$ cat config.mk
export PLATFORM = ihp-sg13g2
export DESIGN_NAME = sar_search
export DESIGN_NICKNAME = d
export VERILOG_FILES = /design/src/rtl/sar_pkg.sv /design/src/rtl/sar_trial_dec.sv /design/src/rtl/sar_search.sv
export SDC_FILE = /design/constraint.sdc
export NUM_CORES = 1
export LEC_CHECK = 0
export BUFFER_PORTS_ARGS = -buffer_cell sg13g2_buf_2
export CAP_MARGIN = 15
export CORE_AREA = 18 18 81 84
export CTS_BUF_LIST = sg13g2_buf_8
export CTS_CLUSTER_DIAMETER = 100
export DETAILED_ROUTE_END_ITERATION = 6
export DIE_AREA = 0 0 99 102
export GPL_TIMING_DRIVEN = 0
export PLACE_DENSITY_LB_ADDON = 0.2
export SETUP_SLACK_MARGIN = 0.05
export SLEW_MARGIN = 30
export SYNTH_ARGS = -nofsm -noshare
export SYNTH_HDL_FRONTEND = slang
export SYNTH_SLANG_ARGS = --single-unit
export TNS_END_PERCENT = 20
$ cat constraint.sdc
create_clock -name clk -period 0.8 [get_ports clk]
set_input_delay 0.12 -clock clk [delete_from_list [all_inputs] [get_ports clk]]
set_output_delay 0.12 -clock clk [all_outputs]
set_load 0.005 [all_outputs]
$ cat src/rtl/sar_pkg.sv
// Shared types and sizing helpers for the successive-approximation search.
// Optional build macro: SAR_GE_REG_EN adds the SETTLE state used when the
// comparator result is registered before use.
package sar_pkg;

  typedef enum logic [1:0] {
    IDLE   = 2'd0,
    PROBE  = 2'd1,
    FINISH = 2'd2
`ifdef SAR_GE_REG_EN
    ,
    SETTLE = 2'd3
`endif
  } sar_state_t;

  // Bit-index width for an n-bit search; never narrower than one bit.
  function automatic int sar_kw(input int n);
    return (n > 1) ? $clog2(n) : 1;
  endfunction

  localparam int SAR_N_DEFAULT  = 4;
  localparam int SAR_KW_DEFAULT = sar_kw(SAR_N_DEFAULT);

endpackage

$ cat src/rtl/sar_trial_dec.sv
// Trial-word decoder: the bits already decided (result) with the bit under
// test (k) forced to one. Outputs zero when no probe is active.
module sar_trial_dec #(
  parameter int N  = 4,
  parameter int KW = 2
) (
  input  logic          en,
  input  logic [KW-1:0] k,
  input  logic [N-1:0]  result,
  output logic [N-1:0]  trial
);

  logic [N-1:0] one_hot;

  // One-hot of the probe index merged with the decided bits.
  always_comb begin
    one_hot = '0;
    for (int i = 0; i < N; i++) begin
      one_hot[i] = (k == KW'(i));
    end
    trial = en ? (result | one_hot) : '0;
  end

endmodule

$ cat src/rtl/sar_search.sv
// Successive-approximation controller driving an external unsigned >=
// comparator (ge = target >= trial). Recovers the target MSB first.
// Optional build macro: SAR_GE_REG_EN registers ge; each bit then spends one
// SETTLE cycle (trial driven, ge ignored) and one PROBE cycle (registered ge
// used), with trial held across both.
//
// Handshake: start is sampled only in IDLE; a search then runs to completion
// with busy high, and done pulses for exactly one cycle when result becomes
// valid. result then holds until the next accepted start. start seen while
// busy or done is dropped, never queued.
module sar_search
  import sar_pkg::*;
#(
  parameter int N = 4
) (
  input  logic         clk,
  input  logic         resetn,
  input  logic         start,
  input  logic         ge,
  output logic [N-1:0] trial,
  output logic [N-1:0] result,
  output logic         busy,
  output logic         done,
  output sar_state_t   state_dbg
);

  localparam int KW = sar_kw(N);

  sar_state_t    state, state_nxt;
  logic [KW-1:0] k;
  logic          ge_use;

`ifdef SAR_GE_REG_EN
  logic ge_q;

  // Input register for the comparator result; captured every cycle.
  always_ff @(posedge clk or negedge resetn) begin
    if (!resetn) ge_q <= 1'b0;
    else         ge_q <= ge;
  end

  assign ge_use = ge_q;
`else
  assign ge_use = ge;
`endif

  // State register.
  always_ff @(posedge clk or negedge resetn) begin
    if (!resetn) state <= IDLE;
    else         state <= state_nxt;
  end

  // Next-state decode: one probe per bit, then a single FINISH cycle.
  always_comb begin
    state_nxt = state;
    case (state)
`ifdef SAR_GE_REG_EN
      IDLE:   if (start) state_nxt = SETTLE;
      SETTLE: state_nxt = PROBE;
      PROBE:  state_nxt = (k == '0) ? FINISH : SETTLE;
`else
      IDLE:   if (start) state_nxt = PROBE;
      PROBE:  state_nxt = (k == '0) ? FINISH : PROBE;
`endif
      FINISH: state_nxt = IDLE;
      default: state_nxt = IDLE;
    endcase
  end

  // Output decode: status flags come straight from the state.
  always_comb begin
    busy = 1'b0;
    done = 1'b0;
    case (state)
`ifdef SAR_GE_REG_EN
      SETTLE: busy = 1'b1;
`endif
      PROBE:  busy = 1'b1;
      FINISH: done = 1'b1;
      default: begin
        busy = 1'b0;
        done = 1'b0;
      end
    endcase
  end

  // Search registers: clear on accepted start, resolve one bit per PROBE.
  always_ff @(posedge clk or negedge resetn) begin
    if (!resetn) begin
      result <= '0;
      k      <= KW'(N - 1);
    end else if (state == IDLE && start) begin
      result <= '0;
      k      <= KW'(N - 1);
    end else if (state == PROBE) begin
      if (ge_use) result[k] <= 1'b1;
      if (k != '0) k <= k - KW'(1);
    end
  end

  sar_trial_dec #(
    .N  (N),
    .KW (KW)
  ) u_trial_dec (
    .en     (busy),
    .k      (k),
    .result (result),
    .trial  (trial)
  );

  assign state_dbg = state;

endmodule

* After elaboration in Yosys (flattened, before gate mapping)
Index checks and enable logic that the tools add are counted.
** Word-level totals
- Bits of input ports :: 4
- Register bits :: 8
- Output and inout port bits :: 12
- Word-level logic and storage cells :: 38
** Operators by class
- Multiplexer cells :: 14
- Bitwise operators :: 2
- $lt $le $gt $ge :: 2
- Reductions and logical operators :: 10
- Equality and inequality tests :: 6
- Add/subtract/negate cells :: 1
** Operator list (count)
- 4-bit two-way mux :: 4
- 2-bit two-way mux :: 5
- 4-bit bitwise OR :: 2
- 2-bit nonzero test :: 4
- 2-bit equality test (second input constant) :: 3
- 2-bit by 1-bit equality test with 1-bit output (second input constant) :: 2
- 2-bit zero test :: 2
- 2-bit case mux with 2 select lines :: 1
- 2-bit AND reduction :: 2
- 2-bit by 3-bit < comparator with 1-bit output (second input constant) :: 1
- 1-bit two-way mux :: 3
- 1-bit demux with 2-bit select :: 1
- 2-bit by 1-bit >= comparator with 1-bit output (second input constant) :: 1
- 1-bit logical AND :: 2
- 2-bit inequality test (second input constant) :: 1
- 2-bit by 1-bit subtractor with 2-bit output (second input constant) :: 1

* Longest topological paths before layout
Gate-level depths: netlist (run 1).
- Word-level depth :: 8
- Gate-level depth with buffers :: 5
- Mapped depth without buffers :: 5

* Modules after synthesis
A second synthesis (run 1) with hierarchy kept.
** Second synthesis, totals
- Cell total of the unflattened synthesis :: 48
- Area total of the unflattened synthesis :: 734.8 µm²
** Modules (own cells, without submodules)
- sar_search :: cells an instance 36, seq. area each 391.9 µm², area each 636.9 µm², times used 1
- sar_trial_dec :: cells an instance 12, seq. area each 0.0 µm², area each 98.0 µm², times used 1

* Worst setup path before layout (run 1)
Ideal clock, no wire load.
- Path type :: reg2reg
- Start :: reg state[1], in the netlist state_dbg[1]
- End :: reg result[0]
- Setup slack :: 120 ps
- Clock period less this slack :: 680 ps
- Required time :: 672 ps
- Stages on the path, launching flop included :: 6
- Data arrival time :: 553 ps
- Cells stage by stage :: dfrbpq_1 inv_4 nand2_2 inv_4 nand2_2 o21ai_1
** Between the ends
- Longest elaborated chain between the ends :: 4
- Elaborated cells between the ends (all ways) :: 7
** RTL lines
- start, declared :: line sar_search.sv:29 : sar_state_t state, state_nxt;
- start signal, assigned :: line sar_search.sv:50 : else state <= state_nxt;
- 2-bit zero test :: line sar_search.sv:92 : end else if (state == IDLE && start) begin
- 1-bit logical AND :: line sar_search.sv:92
- 2-bit nonzero test (no source line)
- 2-bit AND reduction (no source line)
- end signal, assigned :: line sar_search.sv:90 : result <= '0;
- end signal, assigned :: line sar_search.sv:93 : result <= '0;
- end signal, assigned by index :: line sar_search.sv:96 : if (ge_use) result[k] <= 1'b1;
- end, declared :: line sar_search.sv:21 : output logic [N-1:0] result,
Several ways; a longest one is shown, not always the timed one.
A chain may end at the register's enable or synchronous reset.

* Final worst setup path (run 1)
- Start :: reg state[1], in the netlist state_dbg[1]
- End :: out trial[0]
** Between the ends
- Longest elaborated chain between the ends :: 3
** RTL lines
- 2-bit by 1-bit equality test with 1-bit output :: line sar_search.sv:74 : case (state)
- 1-bit two-way mux :: line sar_search.sv:74
- 4-bit two-way mux :: line sar_trial_dec.sv:21 : trial = en ? (result | one_hot) : '0;
- end, declared :: line sar_search.sv:20 : output logic [N-1:0] trial,
No other way between the ends.

==> results by group, run 1 <==
Critical path
  • CP Launch Point: state_dbg[1]$_DFFE_PN0P_
  • Worst R2R Setup Slack: 0.03 ns
  • Crit end category: primary output
  • CP required: ~0.68 ns
  • Setup CP Type: flip-flop to primary output
  • Worst-path maximum fanout: 4
  • Data arrival time of the critical path: 0.65 ns
  • Reg-to-reg startpoint: state_dbg[0]$_DFFE_PN0P_
  • Crit start category: flip-flop
  • CP endpoint: trial[0]
  • Worst flop-to-flop path endpoint: result[1]$_DFFE_PN0P_
  • Reg2Reg Depth: 4

Clock network
  • Maximum buffer depth of the clock tree: 2
  • Worst-path clk slew: 0.02 ns
  • CTS Buf Count: 3
  • H-tree levels: 1
  • Clock root buffer: buf_8
  • Clock latency on the worst-skew pair: 0.12 ns
  • Clock Sinks: 8
  • # hold bufs at CTS: 0
  • CTS tree: built

Timing
  • Final hold viol count: 0
  • Slew margin rel.: 0.9357
  • RSZ-0062 raised after global routing: yes
  • Final Max Slew Viols: 0
  • Pins over their fanout limit: 0
  • Fin Clk Skew: 0.0001862 ns
  • Final worst path period share: 0.9589
  • Setup-failing EPs final: 0
  • Worst slew pin tran: 0.1613 ns
  • Minimum clock period: 0.7671 ns
  • Fmax: roughly 1300 MHz

Synth
  • Post-Syn Nets: 50
  • Mapped cell area: slightly above 700 um^2
  • Unique masters post-synth: 12
  • Ys Warns: 1
  • Post-synthesis sequential area ratio: 0.5483
  • Yosys reg bits: 8
  • Synth area leader: dfrbpq_1
  • Synth top area cells: dfrbpq_1 55%, o21ai_1 11%, a21oi_1 6.3%
  • Mean area per synthesized cell: 15.54 um^2
  • Post-synth top area share: 0.5483
  • Mapped Cells: between 40 and 50

Global route
  • GRT Util Overall: 0.02545
  • Metal4 Resource Use GR: 0
  • Vias in the first global route: just over 400
  • Largest net degree at the start of global routing: 9
  • GRT Max-Usage Layer: Metal2
  • GRT Metal3 Usage: 0.04348
  • Initial antenna violation count: 0
  • Metal2 Usage GRT: 0.05971
  • First-pass GRT wire length: 2685 um
  • Global route overflow: 0

Power and ir drop
  • PD cells: 2085 nW/um^2
  • Cell Int Power: ~1600 uW
  • Sequential share of power: 0.405
  • Sw power: 646.8 uW
  • Switching share of power: 0.2918
  • Combinational power share: 0.423
  • Leakage power: 0.1877 uW
  • Maximum vdd drop: 0.01398 V
  • Clock Power Share: 0.172

Drt
  • Total Routed Length: approximately 1700 um
  • Post-route DRC: 0
  • Metal3 wire length: 804 um
  • TritonRoute pass-1 iters: 2
  • ANT nets after route: 0
  • Wire length on Metal2: 928 um
  • WL Metal4: 2 um
  • Via count: 380
  • WL/cell: 24.44 um
  • DR iter-0 viols: 23
  • Avg Vias per Cell: 5.352

Place
  • Buffers on Ports: 15
  • Dpl hpwl: 1233 um
  • Placed insts: 61
  • RD Place Congestion: 0.5154

Finish
  • Share of cells above drive strength 1: 0.5352
  • Final std cells w/o fill: 71
  • Nets: 77
  • Synthesis-to-finish area growth: 48.73%
  • Commonest non-fill, non-tap cell in the layout: buf_2
  • Ant diodes: 0
  • Most frequent cells in the layout: 16 x buf_2, 9 x o21ai_1, 6 x buf_8
  • Final core occ: 0.2652

Min path
  • Hold path start: ge
  • Hold Path Class: primary input to flip-flop

Floorplan
  • # IOs: 16
  • Die X-Extent: about 100 um
  • Area of the die: 10100 um^2
  • Core area: 4010 um^2
  • Tap Cells: 0
  • Die Height: between 100 and 150 um
  • Core Rows: 17
  • Initial Utilization: 0.1783

Run
  • Max Cap Viol: 0

Run status
  • Run status: complete, no violations
## power groups by stage
stage,Combinational (uW),Clock [uW],Sequential [uW]
floorplan,331,0,878
global placement,607,0,909
detailed placement,607,0,910
CTS,883,389,895
global route,1040,407,918
finish,937,382,898
## worst min-delay path by stage
stage,endpoint,slack [ns],cells past startpoint
4_1_cts,result[3]$_DFFE_PN0P_,0.17,3
6_report,result[3]$_DFFE_PN0P_,0.18,3
3_3_place_gp,result[2]$_DFFE_PN0P_,0.29,2
5_1_grt,result[3]$_DFFE_PN0P_,0.17,3
2_1_floorplan,k[0]$_DFFE_PN1P_,0.22,0
3_5_place_dp,result[3]$_DFFE_PN0P_,0.30,3
## what timing repair did
| item | in CTS | in global routing |
|---|---|---|
| setup buffers | 7 | 0 |
| endpoints found under the setup margin | 11 | 12 |
| gates resized for setup | 12 | 3 |
| pin swaps | 1 | 6 |
## critical path, stage by stage, from the launching register on
cell      delay (ns)
dfrbpq_2        0.19
inv_4           0.03
nand2_2         0.07
buf_8           0.10
a21oi_2         0.05
buf_2           0.08
## through the flow
step                      hold WS, ns  worst slack [ns]   TNS [ns]  instance area, um^2  total power (uW)
after floorplan                0.2168            0.1198          0                714.9              1209
after global placement         0.2931          -0.01306   -0.01852                851.0              1516
after detailed placement       0.3009          -0.02375   -0.05374                851.0              1517
after CTS                      0.1733           0.04442          0                 1041              2167
after global routing           0.1745         -0.003007  -0.003007                 1063              2360
final                          0.1767           0.03288          0                 1063              2217
## Yosys cell counts (all sizes together)
cell	count
nand2b	3
inv	7
nor2	6
a21oi	5
o21ai	9
dfrbpq	8
nand3	1
a22oi	1
nand2	6
## cell type report
| type | count | area [um^2] |
|---|---|---|
| clock buffer | 3 | 70.76 |
| fill | 296 | 2947 |
| inverter | 7 | 48.99 |
| multi-input combinational | 31 | 306.6 |
| sequential | 8 | 399.2 |
| timing repair buffer | 22 | 237.7 |
## cell families after synthesis
group           after synthesis  synth area share
flops                         8            0.5483
simple gates                 16            0.1904
buf+inv                       7           0.06853
compound gates               15            0.1929
## flip-flops by register name, summed over array words and instances (netlist names)
register / cells
result: 4
k: 2
state_dbg: 2
## metal layers
| layer | up-vias | share of wire |
|---|---|---|
| Metal5 | - | 0 |
| Metal4 | 0 | 0.0012 |
| Metal3 | 2 | 0.46 |
| Metal1 | 211 | - |
| Metal2 | 167 | 0.53 |
No activity file was read; power rests on OpenSTA's default activity.
==> run 2, diff against run 1 <==
--- a/config.mk
+++ b/config.mk
@@ -7,11 +7,11 @@
 export LEC_CHECK = 0
 export BUFFER_PORTS_ARGS = -buffer_cell sg13g2_buf_2
 export CAP_MARGIN = 15
-export CORE_AREA = 18 18 81 84
+export CORE_AREA = 24 24 87 90
 export CTS_BUF_LIST = sg13g2_buf_8
 export CTS_CLUSTER_DIAMETER = 100
 export DETAILED_ROUTE_END_ITERATION = 6
-export DIE_AREA = 0 0 99 102
+export DIE_AREA = 0 0 111 114
 export GPL_TIMING_DRIVEN = 0
 export PLACE_DENSITY_LB_ADDON = 0.2
 export SETUP_SLACK_MARGIN = 0.05
@@ -19,4 +19,4 @@
 export SYNTH_ARGS = -nofsm -noshare
 export SYNTH_HDL_FRONTEND = slang
 export SYNTH_SLANG_ARGS = --single-unit
-export TNS_END_PERCENT = 20
+export TNS_END_PERCENT = 5
==> results by group, run 2 (synthesis gave the netlist of run 1 again) <==
Drt
  • DR iter-0 viols: 23
  • TritonRoute pass-1 iters: 4
  • Via count: slightly below 400
  • WL/cell: 26.14 um
  • Total Routed Length: 1908 um
  • ANT nets after route: 0
  • Post-route DRC: 0
  • Avg Vias per Cell: between 5 and 6

Critical path
  • Setup CP Type: flip-flop to primary output
  • Cell at the slowest stage of the critical path: dfrbpq_2
  • Cell family with most CP delay: buffers and inverters
  • Worst-path maximum fanout: 7
  • Buffers and inverters on the worst path: 4
  • Crit-path cells: inv_4 > nand2_2 > buf_8 > inv_8 > buf_8
  • Crit start category: flip-flop
  • Most common cell on crit path: buf_8
  • Largest stage delay on the critical path: 0.19 ns
  • Reg2Reg Depth: 4
  • Crit end category: primary output
  • CP required: 0.68 ns
  • CP Depth: 5
  • Data arrival time of the critical path: 0.67 ns

Place
  • Dpl hpwl: between 1000 and 1500 um
  • Buffers on Ports: 15
  • RD Place Congestion: 0.5086

Clock network
  • Clock latency on the worst-skew pair: between 0.1 and 0.15 ns
  • Worst-path clk slew: about 0.020 ns
  • Clock root buffer: buf_8
  • CTS tree: built
  • CTS Buf Count: 3
  • # hold bufs at CTS: 0
  • Maximum buffer depth of the clock tree: 2
  • Clock Sinks: 8
  • H-tree levels: 1

Timing
  • Pins over their fanout limit: 0
  • Final worst path period share: 0.9883
  • Fmax: 1265 MHz
  • Final hold viol count: 0
  • RSZ-0062 raised after global routing: yes
  • Setup_tns: 0 ns
  • Minimum clock period: 0.7906 ns
  • Fin Clk Skew: ~0.0017 ns
  • Setup-failing EPs final: 0
  • Final Max Slew Viols: 0
  • Slew margin rel.: 0.9428
  • Worst slew pin tran: 0.1435 ns

Floorplan
  • Core Rows: 16
  • Core area: 3803 um^2
  • Initial Utilization: 0.1880
  • Area of the die: 12650 um^2
  • Die Height: 114 um
  • Die X-Extent: 111 um
  • # IOs: 16
  • Tap Cells: 0

Finish
  • Top reg by flops: result
  • Most frequent cells in the layout: 15 x buf_2, 9 x o21ai_1, 7 x buf_1
  • Nets: ~80
  • Ant diodes: 0
  • Share of cells above drive strength 1: 0.4384
  • Commonest non-fill, non-tap cell in the layout: buf_2
  • Max reg flops: 4
  • Final core occ: 0.2753
  • Synthesis-to-finish area growth: 46.45%

Power and ir drop
  • PD cells: 2076 nW/um^2
  • Leakage power: between 0.15 and 0.2 uW
  • Maximum vdd drop: 0.005420 V

Global route
  • Vias in the first global route: 413
  • First-pass GRT wire length: ~2900 um
  • Global route overflow: 0
  • Initial antenna violation count: 0
  • GRT Util Overall: 0.02317
  • Largest net degree at the start of global routing: 9

Run
  • Max Cap Viol: 0

Min path
  • Hold Path Class: primary input to flip-flop
  • Cells on Worst Hold Path: 3

Run status
  • Run status: complete, no violations
-- run 2: cell type report --
cell class              count  area [um^2]
clock buffers               3        70.76
fillers                   276         2756
inverters                   7        56.25
multi-input cells          31        286.7
flip-flops and latches      8        399.2
repair buffers             24        234.1
-- run 2: tightest hold or removal path, delay by kind of cell --
family	cells	cell delay [ns]
simple gates	2	0.09
buf+inv	1	0.07
-- run 2: per-stage QoR --
| stage | total power (uW) | std cells | cell area, um^2 | hold WS (ns) | setup WS [ns] |
|---|---|---|---|---|---|
| floorplan | 1209 | 46 | 714.9 | 0.2168 | 0.1198 |
| global placement | 1524 | 61 | 851.0 | 0.2949 | 0.0006159 |
| detailed placement | 1530 | 61 | 851.0 | 0.2965 | -0.005773 |
| CTS | 2160 | 71 | 1031 | 0.1919 | -0.007542 |
| global route | 2334 | 73 | 1047 | 0.2042 | -0.05135 |
| finish | 2173 | 73 | 1047 | 0.1899 | 0.009351 |
-- run 2: where the power goes --
| part | total (uW) | switching [uW] | internal, uW |
|---|---|---|---|
| logic | 893 | 447 | 446 |
| clock network | 384 | 108 | 275 |
| registers | 896 | 102 | 794 |
-- run 2: layer usage --
layer | up-vias | GRT usage | routed length [um]
Metal1 | 214 | - | -
Metal2 | 181 | 0.05669 | 1053
Metal3 | 2 | 0.03836 | 851
Metal4 | 0 | 0 | 2
Metal5 | - | 0 | 0
-- run 2: final timing paths --
kind	startpoint	endpoint	slack [ns]
hold / removal	ge	result[3]$_DFFE_PN0P_	0.19
setup / recovery	state_dbg[1]$_DFFE_PN0P_	busy	0.009
setup reg to reg	state_dbg[0]$_DFFE_PN0P_	result[3]$_DFFE_PN0P_	0.02
min in group asynchronous	resetn	k[0]$_DFFE_PN1P_	0.26
max in group asynchronous	resetn	state_dbg[0]$_DFFE_PN0P_	0.52
hold reg to reg	result[2]$_DFFE_PN0P_	result[2]$_DFFE_PN0P_	0.30
-- run 2: what timing repair did --
item	4_1_cts	5_1_grt
gates resized for setup	10	1
gates cloned	0	0
endpoints found under the setup margin	10	13
setup buffers	7	2
pin swaps	6	3
==> run 3, diff against run 2 <==
--- a/config.mk
+++ b/config.mk
@@ -7,14 +7,14 @@
 export LEC_CHECK = 0
 export BUFFER_PORTS_ARGS = -buffer_cell sg13g2_buf_2
 export CAP_MARGIN = 15
-export CORE_AREA = 24 24 87 90
+export CORE_AREA = 18 18 81 84
 export CTS_BUF_LIST = sg13g2_buf_8
 export CTS_CLUSTER_DIAMETER = 100
 export DETAILED_ROUTE_END_ITERATION = 6
-export DIE_AREA = 0 0 111 114
+export DIE_AREA = 0 0 99 102
 export GPL_TIMING_DRIVEN = 0
 export PLACE_DENSITY_LB_ADDON = 0.2
-export SETUP_SLACK_MARGIN = 0.05
+export SETUP_SLACK_MARGIN = 0.2
 export SLEW_MARGIN = 30
 export SYNTH_ARGS = -nofsm -noshare
 export SYNTH_HDL_FRONTEND = slang
==> results by group, run 3 (synthesis gave the netlist of run 1 again) <==
Floorplan
  • Die X-Extent: 99 um
  • Core area: 4010 um^2
  • # IOs: 16
  • Die Height: 102 um
  • Initial Utilization: 0.1783
  • Tap Cells: 0
  • Core Rows: 17
  • Area of the die: 10100 um^2

Finish
  • Nets: 78
  • Fill cell count: just under 300
  • Top reg by flops: result
  • Synthesis-to-finish area growth: 46.45%
  • Commonest non-fill, non-tap cell in the layout: buf_2
  • Fin area: approximately 1000 um^2
  • Multi-input logic area: 301.2 um^2
  • Final std cells w/o fill: 73
  • Reg area: 399.2 um^2
  • Most frequent cells in the layout: 16 x buf_2, 9 x o21ai_1, 5 x inv_1, 5 x nor2_1, 5 x buf_1
  • Share of cells above drive strength 1: 0.5068
  • Ant diodes: 0
  • Max reg flops: 4

Power and ir drop
  • Sequential share of power: 0.424
  • Maximum vdd drop: 0.009530 V
  • Sw power: 639.3 uW
  • Cell Int Power: 1497 uW
  • Leakage power: 0.1893 uW
  • Combinational power share: 0.392
  • Switching share of power: 0.2992
  • Total power: 2137 uW
  • Clock Power Share: 0.184
  • PD cells: a little over 2000 nW/um^2

Timing
  • Minimum clock period: between 0.7 and 0.8 ns
  • Final hold viol count: 0
  • Setup-failing EPs final: 0
  • Final worst path period share: 0.9523
  • Fmax: 1313 MHz
  • RSZ-0062 raised after global routing: yes
  • Slew margin rel.: 0.9329
  • WHS: around 0.18 ns
  • Final Max Slew Viols: 0
  • Pins over their fanout limit: 0
  • Setup_tns: 0 ns
  • Worst slew pin tran: 0.1684 ns
  • Fin Clk Skew: 0.0005511 ns

Min path
  • Hold Path Class: primary input to flip-flop

Drt
  • ANT nets after route: 0
  • WL Metal4: 36 um
  • Total Routed Length: 1716 um
  • Via count: 386
  • TritonRoute pass-1 iters: 4
  • Wire length on Metal2: 899 um
  • DR iter-0 viols: 28
  • WL/cell: about 24 um
  • Avg Vias per Cell: ~5.3
  • Metal3 wire length: roughly 780 um
  • Post-route DRC: 0

Clock network
  • Clock root buffer: buf_8
  • Clock latency on the worst-skew pair: 0.12 ns
  • Maximum buffer depth of the clock tree: 2
  • CTS tree: built
  • CTS Buf Count: 3
  • H-tree levels: 1
  • Worst-path clk slew: about 0.02 ns
  • Clock Sinks: 8

Place
  • Buffers on Ports: 15
  • Placed insts: between 60 and 70
  • Dpl hpwl: 1234 um
  • RD Place Congestion: 0.4833
  • DP Area: 852.8 um^2

Run
  • Max Cap Viol: 0

Critical path
  • CP required: 0.68 ns
  • Crit start category: flip-flop
  • Worst R2R Setup Slack: ~0.07 ns
  • Worst-path maximum fanout: 4
  • Crit end category: primary output
  • Data arrival time of the critical path: 0.64 ns
  • Setup CP Type: flip-flop to primary output

Global route
  • Vias in the first global route: 406
  • Global route overflow: 0
  • Largest net degree at the start of global routing: 9
  • First-pass GRT wire length: 2649 um
  • Initial antenna violation count: 0
  • GRT Util Overall: 0.02587

Run status
  • Run status: complete, no violations
==> run 3: area by class of cell <==
type,instances,area share
flip-flops and latches,8,0.3813
multi-input cells,31,0.2877
repair buffers,23,0.2097
clock buffers,3,0.06759
inverters,7,0.04853
clock inverters,1,0.005199
==> run 3: what timing repair did <==
action                                 CTS  global route
resized for setup                        8             4
hold buffers                             0             0
setup buffers                            6             2
endpoints found under the hold margin    0             0
setup endpoints to repair               14            15
pin swaps                                1             2
==> run 3: final timing paths <==
check / from / end / cells past startpoint
max in group asynchronous: resetn / result[1]$_DFFE_PN0P_ / 1
worst min register to register: result[2]$_DFFE_PN0P_ / result[2]$_DFFE_PN0P_ / 2
worst min-delay path: ge / result[3]$_DFFE_PN0P_ / 3
min in group asynchronous: resetn / state_dbg[0]$_DFFE_PN0P_ / 1
worst max register to register: k[1]$_DFFE_PN1P_ / k[0]$_DFFE_PN1P_ / 4
worst max-delay path: state_dbg[1]$_DFFE_PN0P_ / trial[3] / 5
==> run 3: power groups by stage <==
stage / combinational [uW] / sequential, uW / clock [uW]
after global routing: 937 / 928 / 418
final: 838 / 905 / 394
after detailed placement: 605 / 913 / 0
after floorplan: 329 / 881 / 0
after CTS: 778 / 906 / 401
after global placement: 605 / 911 / 0
==> run 3: per-layer routing <==
| layer | part of all wire | track usage |
|---|---|---|
| Metal3 | 0.45 | 0.04534 |
| Metal4 | 0.021 | 0 |
| Metal2 | 0.52 | 0.05924 |
| Metal5 | 0 | 0 |
==> run 3: critical path: stages, from the launching register on <==
cell and delay [ns]:
dfrbpq_2 0.19, inv_4 0.03, nand2_2 0.06, buf_8 0.09, nor2_1 0.06, buf_2 0.08
==> run 3: stage by stage <==
stage                 util  worst slack (ns)
floorplan                -            0.1597
global placement    0.2127           0.04351
detailed placement  0.2127           0.04715
CTS                 0.2529           0.04663
global route        0.2611           0.01063
finish              0.2611           0.03813
